## src/rtl/demux18_dispatch_if.sv

```systemverilog
// Bus bundle for the 1:8 dispatch demux: upstream item handshake, per-channel
// downstream valid/ready, shared payload/select and status.
interface demux18_dispatch_if #(
  parameter int unsigned W = 8
);
  logic         in_valid;
  logic         in_ready;
  logic [W-1:0] in_data;
  logic [2:0]   in_dest;
  logic         mode;
  logic [7:0]   en_mask;
  logic [7:0]   out_valid;
  logic [7:0]   out_ready;
  logic [W-1:0] out_data;
  logic [2:0]   sel;
  logic [7:0]   drop_cnt;
  logic         busy;

  modport slave (
    input  in_valid, in_data, in_dest, mode, en_mask, out_ready,
    output in_ready, out_valid, out_data, sel, drop_cnt, busy
  );

  modport master (
    output in_valid, in_data, in_dest, mode, en_mask, out_ready,
    input  in_ready, out_valid, out_data, sel, drop_cnt, busy
  );
endinterface

```

## src/rtl/demux18_dispatch.sv

```systemverilog
// Single-item 1:8 dispatcher: routes an accepted item to an addressed or
// round-robin channel, with optional send timeout and saturating drop count.
module demux18_dispatch #(
  parameter int unsigned W       = 8,
  parameter int unsigned TIMEOUT = 16
) (
  input  logic                 clk,
  input  logic                 rst,
  demux18_dispatch_if.slave    bus
);

  localparam int unsigned CNT_W = 8;
  localparam logic [0:0] S_IDLE = 1'b0;
  localparam logic [0:0] S_SEND = 1'b1;
  localparam logic [CNT_W-1:0] TO_LAST = CNT_W'((TIMEOUT == 0) ? 0 : TIMEOUT - 1);

  logic [0:0]       state_q, state_d;
  logic [2:0]       sel_q, sel_d;
  logic [W-1:0]     data_q, data_d;
  logic [2:0]       ptr_q, ptr_d;
  logic [7:0]       drop_q, drop_d;
  logic [CNT_W-1:0] tcnt_q, tcnt_d;
  logic             rr_item_q, rr_item_d;
  logic [7:0]       out_valid_q, out_valid_d;
  logic             in_ready_q, in_ready_d;
  logic             busy_q, busy_d;

  logic             rr_found;
  logic [2:0]       rr_idx;
  logic [2:0]       tgt;
  logic             tgt_ok;
  logic             drop_ev;

  // First enabled channel at or after the round-robin pointer
  always_comb begin
    rr_found = 1'b0;
    rr_idx   = 3'd0;
    for (int i = 0; i < 8; i++) begin
      if (!rr_found && bus.en_mask[ptr_q + 3'(i)]) begin
        rr_found = 1'b1;
        rr_idx   = ptr_q + 3'(i);
      end
    end
  end

  always_comb begin
    state_d   = state_q;
    sel_d     = sel_q;
    data_d    = data_q;
    ptr_d     = ptr_q;
    drop_d    = drop_q;
    tcnt_d    = tcnt_q;
    rr_item_d = rr_item_q;
    drop_ev   = 1'b0;

    if (bus.mode) begin
      tgt    = rr_idx;
      tgt_ok = rr_found;
    end else begin
      tgt    = bus.in_dest;
      tgt_ok = bus.en_mask[bus.in_dest];
    end

    case (state_q)
      S_IDLE: begin
        if (bus.in_valid) begin
          if (tgt_ok) begin
            state_d   = S_SEND;
            sel_d     = tgt;
            data_d    = bus.in_data;
            tcnt_d    = '0;
            rr_item_d = bus.mode;
          end else begin
            drop_ev = 1'b1;
          end
        end
      end
      S_SEND: begin
        // A transfer always beats a coincident timeout
        if (bus.out_ready[sel_q]) begin
          state_d = S_IDLE;
          if (rr_item_q) ptr_d = sel_q + 3'd1;
        end else if (TIMEOUT != 0) begin
          if (tcnt_q == TO_LAST) begin
            state_d = S_IDLE;
            drop_ev = 1'b1;
          end else begin
            tcnt_d = tcnt_q + CNT_W'(1);
          end
        end
      end
      default: state_d = S_IDLE;
    endcase

    if (drop_ev && (drop_q != 8'hFF)) drop_d = drop_q + 8'd1;

    in_ready_d  = (state_d == S_IDLE);
    busy_d      = (state_d == S_SEND);
    out_valid_d = busy_d ? (8'd1 << sel_d) : 8'd0;
  end

  always_ff @(posedge clk) begin
    if (rst) begin
      state_q     <= S_IDLE;
      sel_q       <= '0;
      data_q      <= '0;
      ptr_q       <= '0;
      drop_q      <= '0;
      tcnt_q      <= '0;
      rr_item_q   <= 1'b0;
      out_valid_q <= '0;
      in_ready_q  <= 1'b1;
      busy_q      <= 1'b0;
    end else begin
      state_q     <= state_d;
      sel_q       <= sel_d;
      data_q      <= data_d;
      ptr_q       <= ptr_d;
      drop_q      <= drop_d;
      tcnt_q      <= tcnt_d;
      rr_item_q   <= rr_item_d;
      out_valid_q <= out_valid_d;
      in_ready_q  <= in_ready_d;
      busy_q      <= busy_d;
    end
  end

  assign bus.in_ready  = in_ready_q;
  assign bus.out_valid = out_valid_q;
  assign bus.out_data  = data_q;
  assign bus.sel       = sel_q;
  assign bus.drop_cnt  = drop_q;
  assign bus.busy      = busy_q;

endmodule

```

## src/flat_wrapper.sv

```systemverilog
// flat-port wrapper written by rule: the top's interface ports become plain ports
module demux18_dispatch_flat 
#(
  parameter int unsigned W       = 8,
  parameter int unsigned TIMEOUT = 16
)
  (clk, rst, bus_in_valid, bus_in_data, bus_in_dest, bus_mode, bus_en_mask, bus_out_ready, bus_in_ready, bus_out_valid, bus_out_data, bus_sel, bus_drop_cnt, bus_busy);
  demux18_dispatch_if #(.W(W)) bus_i ();
  input  logic clk;
  input  logic rst;
  input wire logic [$bits(bus_i.in_valid)-1:0] bus_in_valid;
  input wire logic [$bits(bus_i.in_data)-1:0] bus_in_data;
  input wire logic [$bits(bus_i.in_dest)-1:0] bus_in_dest;
  input wire logic [$bits(bus_i.mode)-1:0] bus_mode;
  input wire logic [$bits(bus_i.en_mask)-1:0] bus_en_mask;
  input wire logic [$bits(bus_i.out_ready)-1:0] bus_out_ready;
  output wire logic [$bits(bus_i.in_ready)-1:0] bus_in_ready;
  output wire logic [$bits(bus_i.out_valid)-1:0] bus_out_valid;
  output wire logic [$bits(bus_i.out_data)-1:0] bus_out_data;
  output wire logic [$bits(bus_i.sel)-1:0] bus_sel;
  output wire logic [$bits(bus_i.drop_cnt)-1:0] bus_drop_cnt;
  output wire logic [$bits(bus_i.busy)-1:0] bus_busy;
  assign bus_i.in_valid = bus_in_valid;
  assign bus_i.in_data = bus_in_data;
  assign bus_i.in_dest = bus_in_dest;
  assign bus_i.mode = bus_mode;
  assign bus_i.en_mask = bus_en_mask;
  assign bus_i.out_ready = bus_out_ready;
  assign bus_in_ready = bus_i.in_ready;
  assign bus_out_valid = bus_i.out_valid;
  assign bus_out_data = bus_i.out_data;
  assign bus_sel = bus_i.sel;
  assign bus_drop_cnt = bus_i.drop_cnt;
  assign bus_busy = bus_i.busy;
  demux18_dispatch #(.W(W), .TIMEOUT(TIMEOUT)) u_core (.clk(clk), .rst(rst), .bus(bus_i));
endmodule
```

## config.mk

```make
export PLATFORM = ihp-sg13g2
export DESIGN_NAME = demux18_dispatch_flat
export DESIGN_NICKNAME = d
export VERILOG_FILES = /design/src/rtl/demux18_dispatch_if.sv /design/src/rtl/demux18_dispatch.sv /design/src/flat_wrapper.sv
export SDC_FILE = /design/constraint.sdc
export NUM_CORES = 1
export LEC_CHECK = 0
export ABC_CLOCK_PERIOD_IN_PS = 2400
export BUFFER_PORTS_ARGS = -buffer_cell sg13g2_buf_4
export CAP_MARGIN = 20
export CORE_MARGIN = 20
export CORE_UTILIZATION = 55
export CTS_BUF_LIST = sg13g2_buf_4 sg13g2_buf_8
export DETAILED_ROUTE_END_ITERATION = 10
export GPL_ROUTABILITY_DRIVEN = 0
export PLACE_DENSITY = 0.79
export SYNTH_ARGS = -nofsm -noshare
export SYNTH_HDL_FRONTEND = slang
export SYNTH_SLANG_ARGS = --single-unit
```

## constraint.sdc

```tcl
create_clock -name clk -period 2.4 [get_ports clk]
set_input_delay 0.48 -clock clk [delete_from_list [all_inputs] [get_ports clk]]
set_output_delay 0.48 -clock clk [all_outputs]
set_load 0.01 [all_outputs]
```

==> results of run 1 <==
==> Yosys cell counts, drive strengths merged (4+ instances only) <==
cell,number,area (um^2)
nor2,47,344.7
dfrbpq,41,2009
nand2,31,228.6
a21oi,28,259.5
buf,23,310.3
inv,18,101.6
o21ai,18,163.3
nor3,17,154.2
mux4,14,533.4
mux2,11,203.2
a21o,10,127.0
nand3,10,90.72
nor2b,9,85.28
nor4,8,97.98
xor2,7,101.6
a22oi,6,65.09
and2,6,54.43
or2,6,54.43
xnor2,6,87.09
and3,4,50.80
nand2b,4,36.29
==> sequential cells by signal, summed over array words and instances (netlist names) <==
name                  flops
u_core.bus.drop_cnt       8
u_core.bus.out_data       8
u_core.bus.out_valid      8
u_core.tcnt_q             8
u_core.bus.sel            3
u_core.ptr_q              3
u_core.bus.in_ready       1
u_core.rr_item_q          1
u_core.state_q            1
==> metal layers <==
metal   GRT usage  up-vias  routed length (um)
Metal3     0.1096       74                4244
Metal2     0.2123     1215                6103
Metal1          -     1422                   -
Metal4          0        0                 413
Metal5          0        -                   0
==> power groups by stage <==
| stage | Combinational (mW) | Clock, mW | Sequential [mW] |
|---|---|---|---|
| floorplan | 0.133 | 0 | 0.977 |
| global placement | 0.211 | 0 | 0.980 |
| detailed placement | 0.215 | 0 | 0.980 |
| CTS | 0.216 | 0.316 | 0.968 |
| global route | 0.237 | 0.344 | 0.969 |
| finish | 0.217 | 0.304 | 0.968 |
==> cell type report <==
type / instances / area (um^2) / share of cell area
clock buffer: 9 / 130.6 / 0.01990
tie: 41 / 297.6 / 0.04532
inverter: 18 / 101.6 / 0.01547
sequential: 41 / 2009 / 0.3059
timing repair buffer: 87 / 1078 / 0.1641
clock inverter: 7 / 38.10 / 0.005803
multi-input combinational: 255 / 2912 / 0.4435
==> how the worst max path moves through the flow <==
stage	startpoint	end	slack (ns)	cells after the start
2_1_floorplan	bus_en_mask[3]	u_core.bus.drop_cnt[3]$_SDFFE_PP0P_	0.52	10
3_3_place_gp	bus_en_mask[4]	u_core.bus.out_valid[3]$_SDFF_PP0_	0.26	11
3_5_place_dp	bus_en_mask[7]	u_core.bus.out_valid[1]$_SDFF_PP0_	0.20	11
4_1_cts	u_core.ptr_q[1]$_SDFFE_PP0P_	u_core.bus.out_valid[1]$_SDFF_PP0_	0.33	11
5_1_grt	u_core.ptr_q[0]$_SDFFE_PP0P_	u_core.bus.out_valid[3]$_SDFF_PP0_	0.15	10
6_report	u_core.ptr_q[1]$_SDFFE_PP0P_	u_core.bus.out_valid[1]$_SDFF_PP0_	0.29	11
==> stage by stage <==
step,instances,setup WS (ns)
4_1_cts,458,0.3277
2_1_floorplan,378,0.5174
6_report,458,0.2863
3_5_place_dp,442,0.2034
3_3_place_gp,442,0.2618
5_1_grt,458,0.1483
==> kinds of logic after synthesis <==
group           Yosys count  synth area share
simple gates            152            0.2487
compound gates           65            0.1233
flops                    41            0.3762
buf+inv                  41           0.07714
mux                      25            0.1380
xor+xnor                 13           0.03534
other cells               1          0.001359
==> worst max-delay path, cell delays in order, from the launching register on <==
cell	delay (ns)
dfrbpq_1	0.21
buf_2	0.14
buf_2	0.17
mux4_1	0.29
nand3b_1	0.18
a21o_1	0.17
o21ai_1	0.13
a21oi_1	0.11
a221oi_1	0.19
mux2_2	0.18
nand3_1	0.12
nor2_1	0.08
==> results_dict.tcl, run 1 <==
set metrics [dict create \
    status "finished clean" \
    nFillCells 463 \
    cp.required_ns 2.50 \
    dr.first_iter.drc_count 199 \
    yosysWarnings 1 \
    grt_max_degree 9 \
    setup_viol 0 \
    diodes 0 \
    start_kind "flip-flop" \
    cts_buffer_depth 2 \
    synth_area_um2 5340 \
    rsz0062_at_grt "false" \
    cts-root-buf "buf_4" \
    avgViaCountPerCell 5.919 \
    hold_path_end "u_core.bus.out_data[4]$_SDFFE_PP0P_" \
    die-area_um2 19190 \
    tightest_slew_ns 0.2609 \
    drv_cap 0 \
    dp_hpwl_mm 8.776 \
    critPathCaptureType "flip-flop" \
    tns_ns 0 \
    drt_pass1_iterations 4 \
    pwr-share-seq 0.650 \
    holdPathStages 2 \
    clk_pin_slew_worst_paths_ns 0.04 \
    synth_seq_cells 41 \
    path_class "flip-flop to flip-flop" \
    final_common_cell "buf_4" \
    cts-resized-gates 0 \
    rrSetupSlack_ns 0.29 \
    p_total_mw 1.490 \
    p_per_area_nw_per_um2 226.8 \
    final_nets 484 \
    grt_pass1_vias 2627 \
    intPower_mw 1.208 \
    holdCritPathClass "flip-flop to flip-flop" \
    drive_gt1_frac 0.1790 \
    ys_seq_area_frac 0.3762 \
    htreeDepth 3 \
    final_cell_mix "buf_4 (70), nor2_1 (46), dfrbpq_1 (41), tiehi (41), nand2_1 (30)" \
    die_width_um 138.5 \
    design_area_um2 6566 \
    antenna_found_initial 0 \
    start_util 0.5771 \
    switchingPower_uw 281.4 \
    syn_to_final_growth_pct 22.97 \
    drtAntennaViolNets 0 \
    track_usage 0.07721 \
    arrival_ns 2.21 \
    p_sw_frac 0.1889 \
    finalCriticalPeriod_ns 2.114 \
    cts_buffers 9 \
    taps 0 \
    worst-r2r-cell-count 11 \
    postSynthCellCount 338 \
    worstPathMaxFanout 7 \
    grt_pass1_wl_mm 16.82 \
    slew_viol_final 0 \
    place_area_um2 6398 \
    comb_power_share 0.146 \
    final.period_utilization 0.8807 \
    cts.sinks 41 \
    worst_hold_slack_ns 0.3065 \
    num_vias 2711 \
    fanout_violations 0 \
    hold_violations 0 \
    routedWlPerCell_um 23.50 \
    min_from "u_core.bus.out_data[4]$_SDFFE_PP0P_" \
    port_buffers 59 \
    r2r-end "u_core.bus.out_valid[1]$_SDFF_PP0_" \
    fin_worst_skew_ns 0.004739 \
    chipHeight_um 138.5 \
    r2r-start "u_core.ptr_q[1]$_SDFFE_PP0P_" \
    cts_setup_buffers 0 \
    power.share.clock 0.204 \
    core_area_um2 9253 \
    ios 60 \
    gr-total-overflow 0 \
    ir_drop_uv 2114 \
    wl_mm 10.76 \
    leakage_nw 201.7 \
    drc 0 \
    final_util 0.7096 \
    cts_tree "done" \
    max-slew-margin-rel 0.8960 \
    insertion_delay_ns 0.23 \
    synth_flop_cell "dfrbpq_1" \
    fmax_ghz 0.4731 \
    hold_buffers 0 \
    rows 25 \
    netlist-cell-type-count 40 \
    avgSynthCellArea_um2 15.80 \
]
Note: power is estimated with default switching activity, not from simulation.
==> run 2, diff against run 1 <==
--- a/config.mk
+++ b/config.mk
@@ -5,6 +5,7 @@
 export SDC_FILE = /design/constraint.sdc
 export NUM_CORES = 1
 export LEC_CHECK = 0
+export ABC_AREA = 1
 export ABC_CLOCK_PERIOD_IN_PS = 2400
 export BUFFER_PORTS_ARGS = -buffer_cell sg13g2_buf_4
 export CAP_MARGIN = 20
@@ -13,7 +14,7 @@
 export CTS_BUF_LIST = sg13g2_buf_4 sg13g2_buf_8
 export DETAILED_ROUTE_END_ITERATION = 10
 export GPL_ROUTABILITY_DRIVEN = 0
-export PLACE_DENSITY = 0.79
+export PLACE_DENSITY = 0.8
 export SYNTH_ARGS = -nofsm -noshare
 export SYNTH_HDL_FRONTEND = slang
 export SYNTH_SLANG_ARGS = --single-unit
==> run 2 against run 1 <==
Net effect: synthesized cell count is 22% higher; setup slack worse by 0.093 ns; flip-flop and latch count stayed put; critical path type unchanged; largest cell class unchanged; largest power group unchanged.
==> results_dict.tcl, run 2 <==
set metrics [dict create \
    synth.most_common_cell "nand2_1" \
    holdCritPathClass "flip-flop to flip-flop" \
    fmax_ghz 0.4532 \
    cts_setup_buffers 0 \
    use_metal4 0.001713 \
    port_buffers 59 \
    worst_hold_slack_ns 0.2898 \
    diodes 0 \
    gr-total-overflow 0 \
    htreeDepth 3 \
    synthTopCellsByCount "nand2_1 (105), nor2_1 (46), inv_1 (42)" \
    clk_pin_slew_worst_paths_ns 0.05 \
    status "finished clean" \
    grt_pass1_vias 2740 \
    final_cell_mix "nand2_1 (105), buf_4 (68), inv_1 (49)" \
    worstPathMaxFanout 8 \
    grt_busiest_layer "Metal2" \
    fanout_violations 0 \
    chipHeight_um 136.9 \
    finalCriticalPeriod_ns 2.206 \
    track_usage 0.07975 \
    synthTopCellsByArea "dfrbpq_1 (39%), nand2_1 (15%), a21oi_1 (6.8%)" \
    insertion_delay_ns 0.23 \
    cts-root-buf "buf_4" \
    p_per_area_nw_per_um2 244.5 \
    drive_gt1_frac 0.1739 \
    yosysWarnings 1 \
    wl_mm 10.56 \
    path_class "flip-flop to flip-flop" \
    taps 0 \
    metal2_usage 0.2195 \
    start_kind "flip-flop" \
    die-area_um2 18750 \
    tns_ns 0 \
    avgSynthCellArea_um2 12.55 \
    num_vias 2812 \
    routedWlPerCell_um 19.96 \
    dp_hpwl_mm 8.829 \
    avgViaCountPerCell 5.316 \
    cts_buffers 9 \
    synth_top_cell_by_area "dfrbpq_1" \
    setup_viol 0 \
    final_common_cell "nand2_1" \
    rsz0062_at_grt "false" \
    grt_pass1_wl_mm 17.22 \
    yosys.area.top_type_share 0.3886 \
    cts_tree "done" \
    wl_metal2_mm 5.970 \
    netlist-cell-type-count 32 \
    drc 0 \
    grt_max_degree 9 \
    rows 24 \
    metal3_length_mm 4.209 \
    cp.required_ns 2.47 \
    max-slew-margin-rel 0.8526 \
    ir_drop_uv 3098 \
    arrival_ns 2.28 \
    hold_violations 0 \
    tightest_slew_ns 0.3697 \
    ys_seq_area_frac 0.3886 \
    synth_seq_cells 41 \
    cts_buffer_depth 2 \
    start_util 0.5906 \
    synth_area_um2 5169 \
    postSynthCellCount 412 \
    syn_to_final_growth_pct 23.76 \
    leakage_nw 176.1 \
    die_width_um 136.9 \
    drt_pass1_iterations 4 \
    slew_viol_final 0 \
    drv_cap 0 \
    drtAntennaViolNets 0 \
    dr.first_iter.drc_count 164 \
    wl_metal4_um 360 \
    ios 60 \
    fin_worst_skew_ns 0.004599 \
    use_metal3 0.1116 \
    cts-resized-gates 0 \
    critPathCaptureType "flip-flop" \
    core_area_um2 8753 \
    synth_flop_cell "dfrbpq_1" \
    antenna_found_initial 0 \
    final.period_utilization 0.9193 \
    hold_buffers 0 \
    final_nets 555 \
    cts.sinks 41 \
]
[run 2: cell types whose count changed after synthesis, moves of 8 or more]
cell / before / now
a21o_1: 10 / 0
a21oi_1: 27 / 39
inv_1: 16 / 42
mux2_1: 9 / 1
mux4_1: 14 / 0
nand2_1: 30 / 105
nand2_2: 1 / 10
nand3_1: 10 / 31
[run 2: cell families (layout without fill, tap and decap cells)]
kind of cell           count (synthesis)  after routing  synth area share
AND/OR/NAND/NOR                      233            233            0.3654
AO/OA/AOI/OAI                         68             68            0.1228
buffers and inverters                 56            133           0.08459
flip-flops                            41             41            0.3886
XOR/XNOR                              12             12           0.03370
other                                  1             41          0.001404
multiplexers                           1              1          0.003510
[run 2: report_power, final]
| part | switching (mW) | internal (mW) | total (mW) |
|---|---|---|---|
| clock network | 0.162 | 0.147 | 0.308 |
| registers | 0.0181 | 0.962 | 0.980 |
| logic | 0.162 | 0.114 | 0.276 |
[run 2: layout make-up]
cell class,instances,area [um^2]
clock buffer,9,130.6
clock inverter,7,38.10
fill,453,2355
inverter,46,261.3
multi-input combinational,314,2716
sequential,41,2009
tie,41,297.6
timing repair buffer,71,945.3
[run 2: stage by stage]
step	utilization	power, mW	setup slack (ns)	cells	area (um^2)
detailed placement	0.7117	1.265	0.2122	513	6229
global route	0.7309	1.634	0.03898	529	6398
floorplan	-	1.170	0.6545	452	5460
finish	0.7309	1.564	0.1936	529	6398
CTS	0.7309	1.574	0.2222	529	6398
global placement	0.7117	1.260	0.2784	513	6229
[run 2: worst paths after layout]
kind | start | to | slack (ns) | depth (start not counted)
max reg2reg | u_core.ptr_q[2]$_SDFFE_PP0P_ | u_core.bus.out_valid[7]$_SDFF_PP0_ | 0.19 | 14
min reg2reg | u_core.tcnt_q[1]$_SDFFE_PP0P_ | u_core.tcnt_q[1]$_SDFFE_PP0P_ | 0.29 | 2
min | u_core.tcnt_q[1]$_SDFFE_PP0P_ | u_core.tcnt_q[1]$_SDFFE_PP0P_ | 0.29 | 2
max | u_core.ptr_q[2]$_SDFFE_PP0P_ | u_core.bus.out_valid[7]$_SDFF_PP0_ | 0.19 | 14
[run 2: critical path: stages, from the launching register on]
cell and delay (ns):
dfrbpq_1 0.29, xnor2_1 0.37, a21oi_2 0.15, nand2_1 0.08, nand2_2 0.07, nor3_2 0.13
nand3_1 0.11, nor2_2 0.07, nand3_1 0.10, nand3_1 0.17, buf_1 0.16, nand2_2 0.05
nand2_1 0.05, nand2_2 0.08, nor3_1 0.16
[run 2: metal layers]
metal | vias to the layer above | part of all wire
Metal1 | 1531 | -
Metal2 | 1218 | 0.57
Metal3 | 61 | 0.40
Metal4 | 2 | 0.034
Metal5 | - | 0.0019
==> run 3, diff against run 2 <==
--- a/config.mk
+++ b/config.mk
@@ -9,6 +9,7 @@
 export ABC_CLOCK_PERIOD_IN_PS = 2400
 export BUFFER_PORTS_ARGS = -buffer_cell sg13g2_buf_4
 export CAP_MARGIN = 20
+export CORE_ASPECT_RATIO = 1.4
 export CORE_MARGIN = 20
 export CORE_UTILIZATION = 55
 export CTS_BUF_LIST = sg13g2_buf_4 sg13g2_buf_8
==> run 3 against run 2 <==
Net effect: first-iteration DRC count up 24%; critical path depth increased by 2; final cell count grew 0.19%; total power about the same; via count increased by 2.6%; sequential power hardly changed; clock power fell by 2%.
==> results_dict.tcl, run 3 (same netlist as run 2, synthesis figures left out) <==
set metrics [dict create \
    routedWlPerCell_um 20.32 \
    min_from "u_core.tcnt_q[1]$_SDFFE_PP0P_" \
    metal3_length_mm 3.764 \
    path_class "flip-flop to flip-flop" \
    final_cell_mix "nand2_1 (105), buf_4 (68), inv_1 (49)" \
    clk_pin_slew_worst_paths_ns 0.04 \
    slew_viol_final 0 \
    comb_power_share 0.181 \
    drive_gt1_frac 0.1755 \
    fanout_violations 0 \
    p_sw_frac 0.2177 \
    holdCritPathClass "flip-flop to flip-flop" \
    cts-root-buf "buf_4" \
    crit_slowest_cell "dfrbpq_1" \
    hold_buffers 0 \
    dp_hpwl_mm 9.255 \
    diodes 0 \
    power.share.clock 0.193 \
    die-area_um2 18860 \
    avgViaCountPerCell 5.442 \
    num_vias 2884 \
    drc 0 \
    final.period_utilization 0.9174 \
    insertion_delay_ns 0.22 \
    hold_violations 0 \
    ir_drop_uv 2835 \
    rsz0062_at_grt "false" \
    gr-total-overflow 0 \
    hold_path_end "u_core.tcnt_q[1]$_SDFFE_PP0P_" \
    critical_path.cell_chain "buf_1, buf_1, nand2_1, nand2_1, o21ai_1, and2_1, nor2_1, nand3_1, nor2_2, nand3_1, nand3_1, buf_1, nand2_2, nand2_2, nand2_2, nor3_1" \
    cts-resized-gates 0 \
    tns_ns 0 \
    cts_tree "done" \
    cts_buffers 9 \
    leakage_nw 187.4 \
    drt_pass1_iterations 4 \
    nFillCells 486 \
    use_metal4 0 \
    antenna_found_initial 0 \
    chipHeight_um 154.7 \
    fin_worst_skew_ns 0.002684 \
    core_area_um2 8945 \
    die_width_um 121.9 \
    drv_cap 0 \
    cts_setup_buffers 0 \
    wl_mm 10.77 \
    metal2_usage 0.2417 \
    cp.buffers_inverters 3 \
    htreeDepth 3 \
    ios 60 \
    wl_metal4_um 475 \
    rows 29 \
    grt_pass1_vias 2754 \
    cpLargestDelayFamily "simple AND/OR/NAND/NOR gates" \
    setup_viol 0 \
    p_per_area_nw_per_um2 244.0 \
    taps 0 \
    drtAntennaViolNets 0 \
    critPathMaxStageDelay_ns 0.22 \
    switchingPower_uw 340.2 \
    r2r-end "u_core.bus.out_valid[0]$_SDFF_PP0_" \
    track_usage 0.08358 \
    start_kind "flip-flop" \
    status "finished clean" \
    holdPathStages 2 \
    cts.sinks 41 \
    wl_metal2_mm 6.529 \
    fmax_ghz 0.4542 \
    start_util 0.5779 \
    dr.first_iter.drc_count 203 \
    grt_busiest_layer "Metal2" \
    max-slew-margin-rel 0.8587 \
    finalCriticalPeriod_ns 2.202 \
    grt_pass1_wl_mm 17.38 \
    final_common_cell "nand2_1" \
    syn_to_final_growth_pct 23.94 \
    tightest_slew_ns 0.3544 \
    critPathCaptureType "flip-flop" \
    r2r-start "u_core.ptr_q[0]$_SDFFE_PP0P_" \
    worst_hold_slack_ns 0.2896 \
    arrival_ns 2.27 \
    grt_max_degree 9 \
    final_util 0.7162 \
    worstPathMaxFanout 6 \
    pwr-share-seq 0.626 \
    port_buffers 59 \
    worst-r2r-cell-count 16 \
    cp.required_ns 2.47 \
    final_nets 556 \
    use_metal3 0.1067 \
    cts_buffer_depth 2 \
    intPower_mw 1.223 \
    rrSetupSlack_ns 0.20 \
]
run 3: worst register-to-register path, delay by kind of cell (launching register included):
family / cells / stage delay (ns)
simple gates: 12 / 1.21
flops: 1 / 0.22
compound gates: 1 / 0.12
buf+inv: 3 / 0.50
run 3: worst max path at each step:
stage | from | to | slack, ns | cells after the start
2_1_floorplan | bus_en_mask[3] | u_core.bus.out_valid[0]$_SDFF_PP0_ | 0.65 | 15
3_3_place_gp | bus_en_mask[7] | u_core.bus.out_data[7]$_SDFFE_PP0P_ | 0.23 | 14
3_5_place_dp | bus_en_mask[1] | u_core.bus.out_valid[0]$_SDFF_PP0_ | 0.17 | 15
4_1_cts | u_core.ptr_q[0]$_SDFFE_PP0P_ | u_core.bus.out_valid[0]$_SDFF_PP0_ | 0.23 | 16
5_1_grt | u_core.ptr_q[0]$_SDFFE_PP0P_ | u_core.bus.out_valid[0]$_SDFF_PP0_ | 0.02 | 16
6_report | u_core.ptr_q[0]$_SDFFE_PP0P_ | u_core.bus.out_valid[0]$_SDFF_PP0_ | 0.20 | 16
run 3: cell type report:
| type | count | area (um^2) | area share |
|---|---|---|---|
| tie cells | 41 | 297.6 | 0.04645 |
| clock inverters | 7 | 38.10 | 0.005947 |
| repair buffers | 72 | 954.4 | 0.1490 |
| flip-flops and latches | 41 | 2009 | 0.3135 |
| inverters | 46 | 261.3 | 0.04078 |
| clock buffers | 9 | 130.6 | 0.02039 |
| multi-input cells | 314 | 2716 | 0.4240 |
run 3: power by group through the flow:
stage / clock network, mW / logic, mW / registers (mW)
after floorplan: 0 / 0.178 / 0.992
after global placement: 0 / 0.274 / 0.990
after detailed placement: 0 / 0.280 / 0.991
after CTS: 0.311 / 0.281 / 0.979
after global routing: 0.342 / 0.314 / 0.980
final: 0.302 / 0.282 / 0.979
run 3: per-layer routing:
metal   vias up  part of all wire
Metal2     1258              0.61
Metal1     1538                 -
Metal4        0             0.044
Metal5        -                 0
Metal3       88              0.35
run 3: stage by stage:
step | setup slack [ns] | std cells | instance area (um^2) | total power [mW]
after floorplan | 0.6545 | 452 | 5460 | 1.170
after CTS | 0.2267 | 530 | 6405 | 1.571
after global placement | 0.2332 | 514 | 6236 | 1.264
after detailed placement | 0.1711 | 514 | 6236 | 1.270
after global routing | 0.01871 | 530 | 6407 | 1.636
final | 0.1981 | 530 | 6407 | 1.563
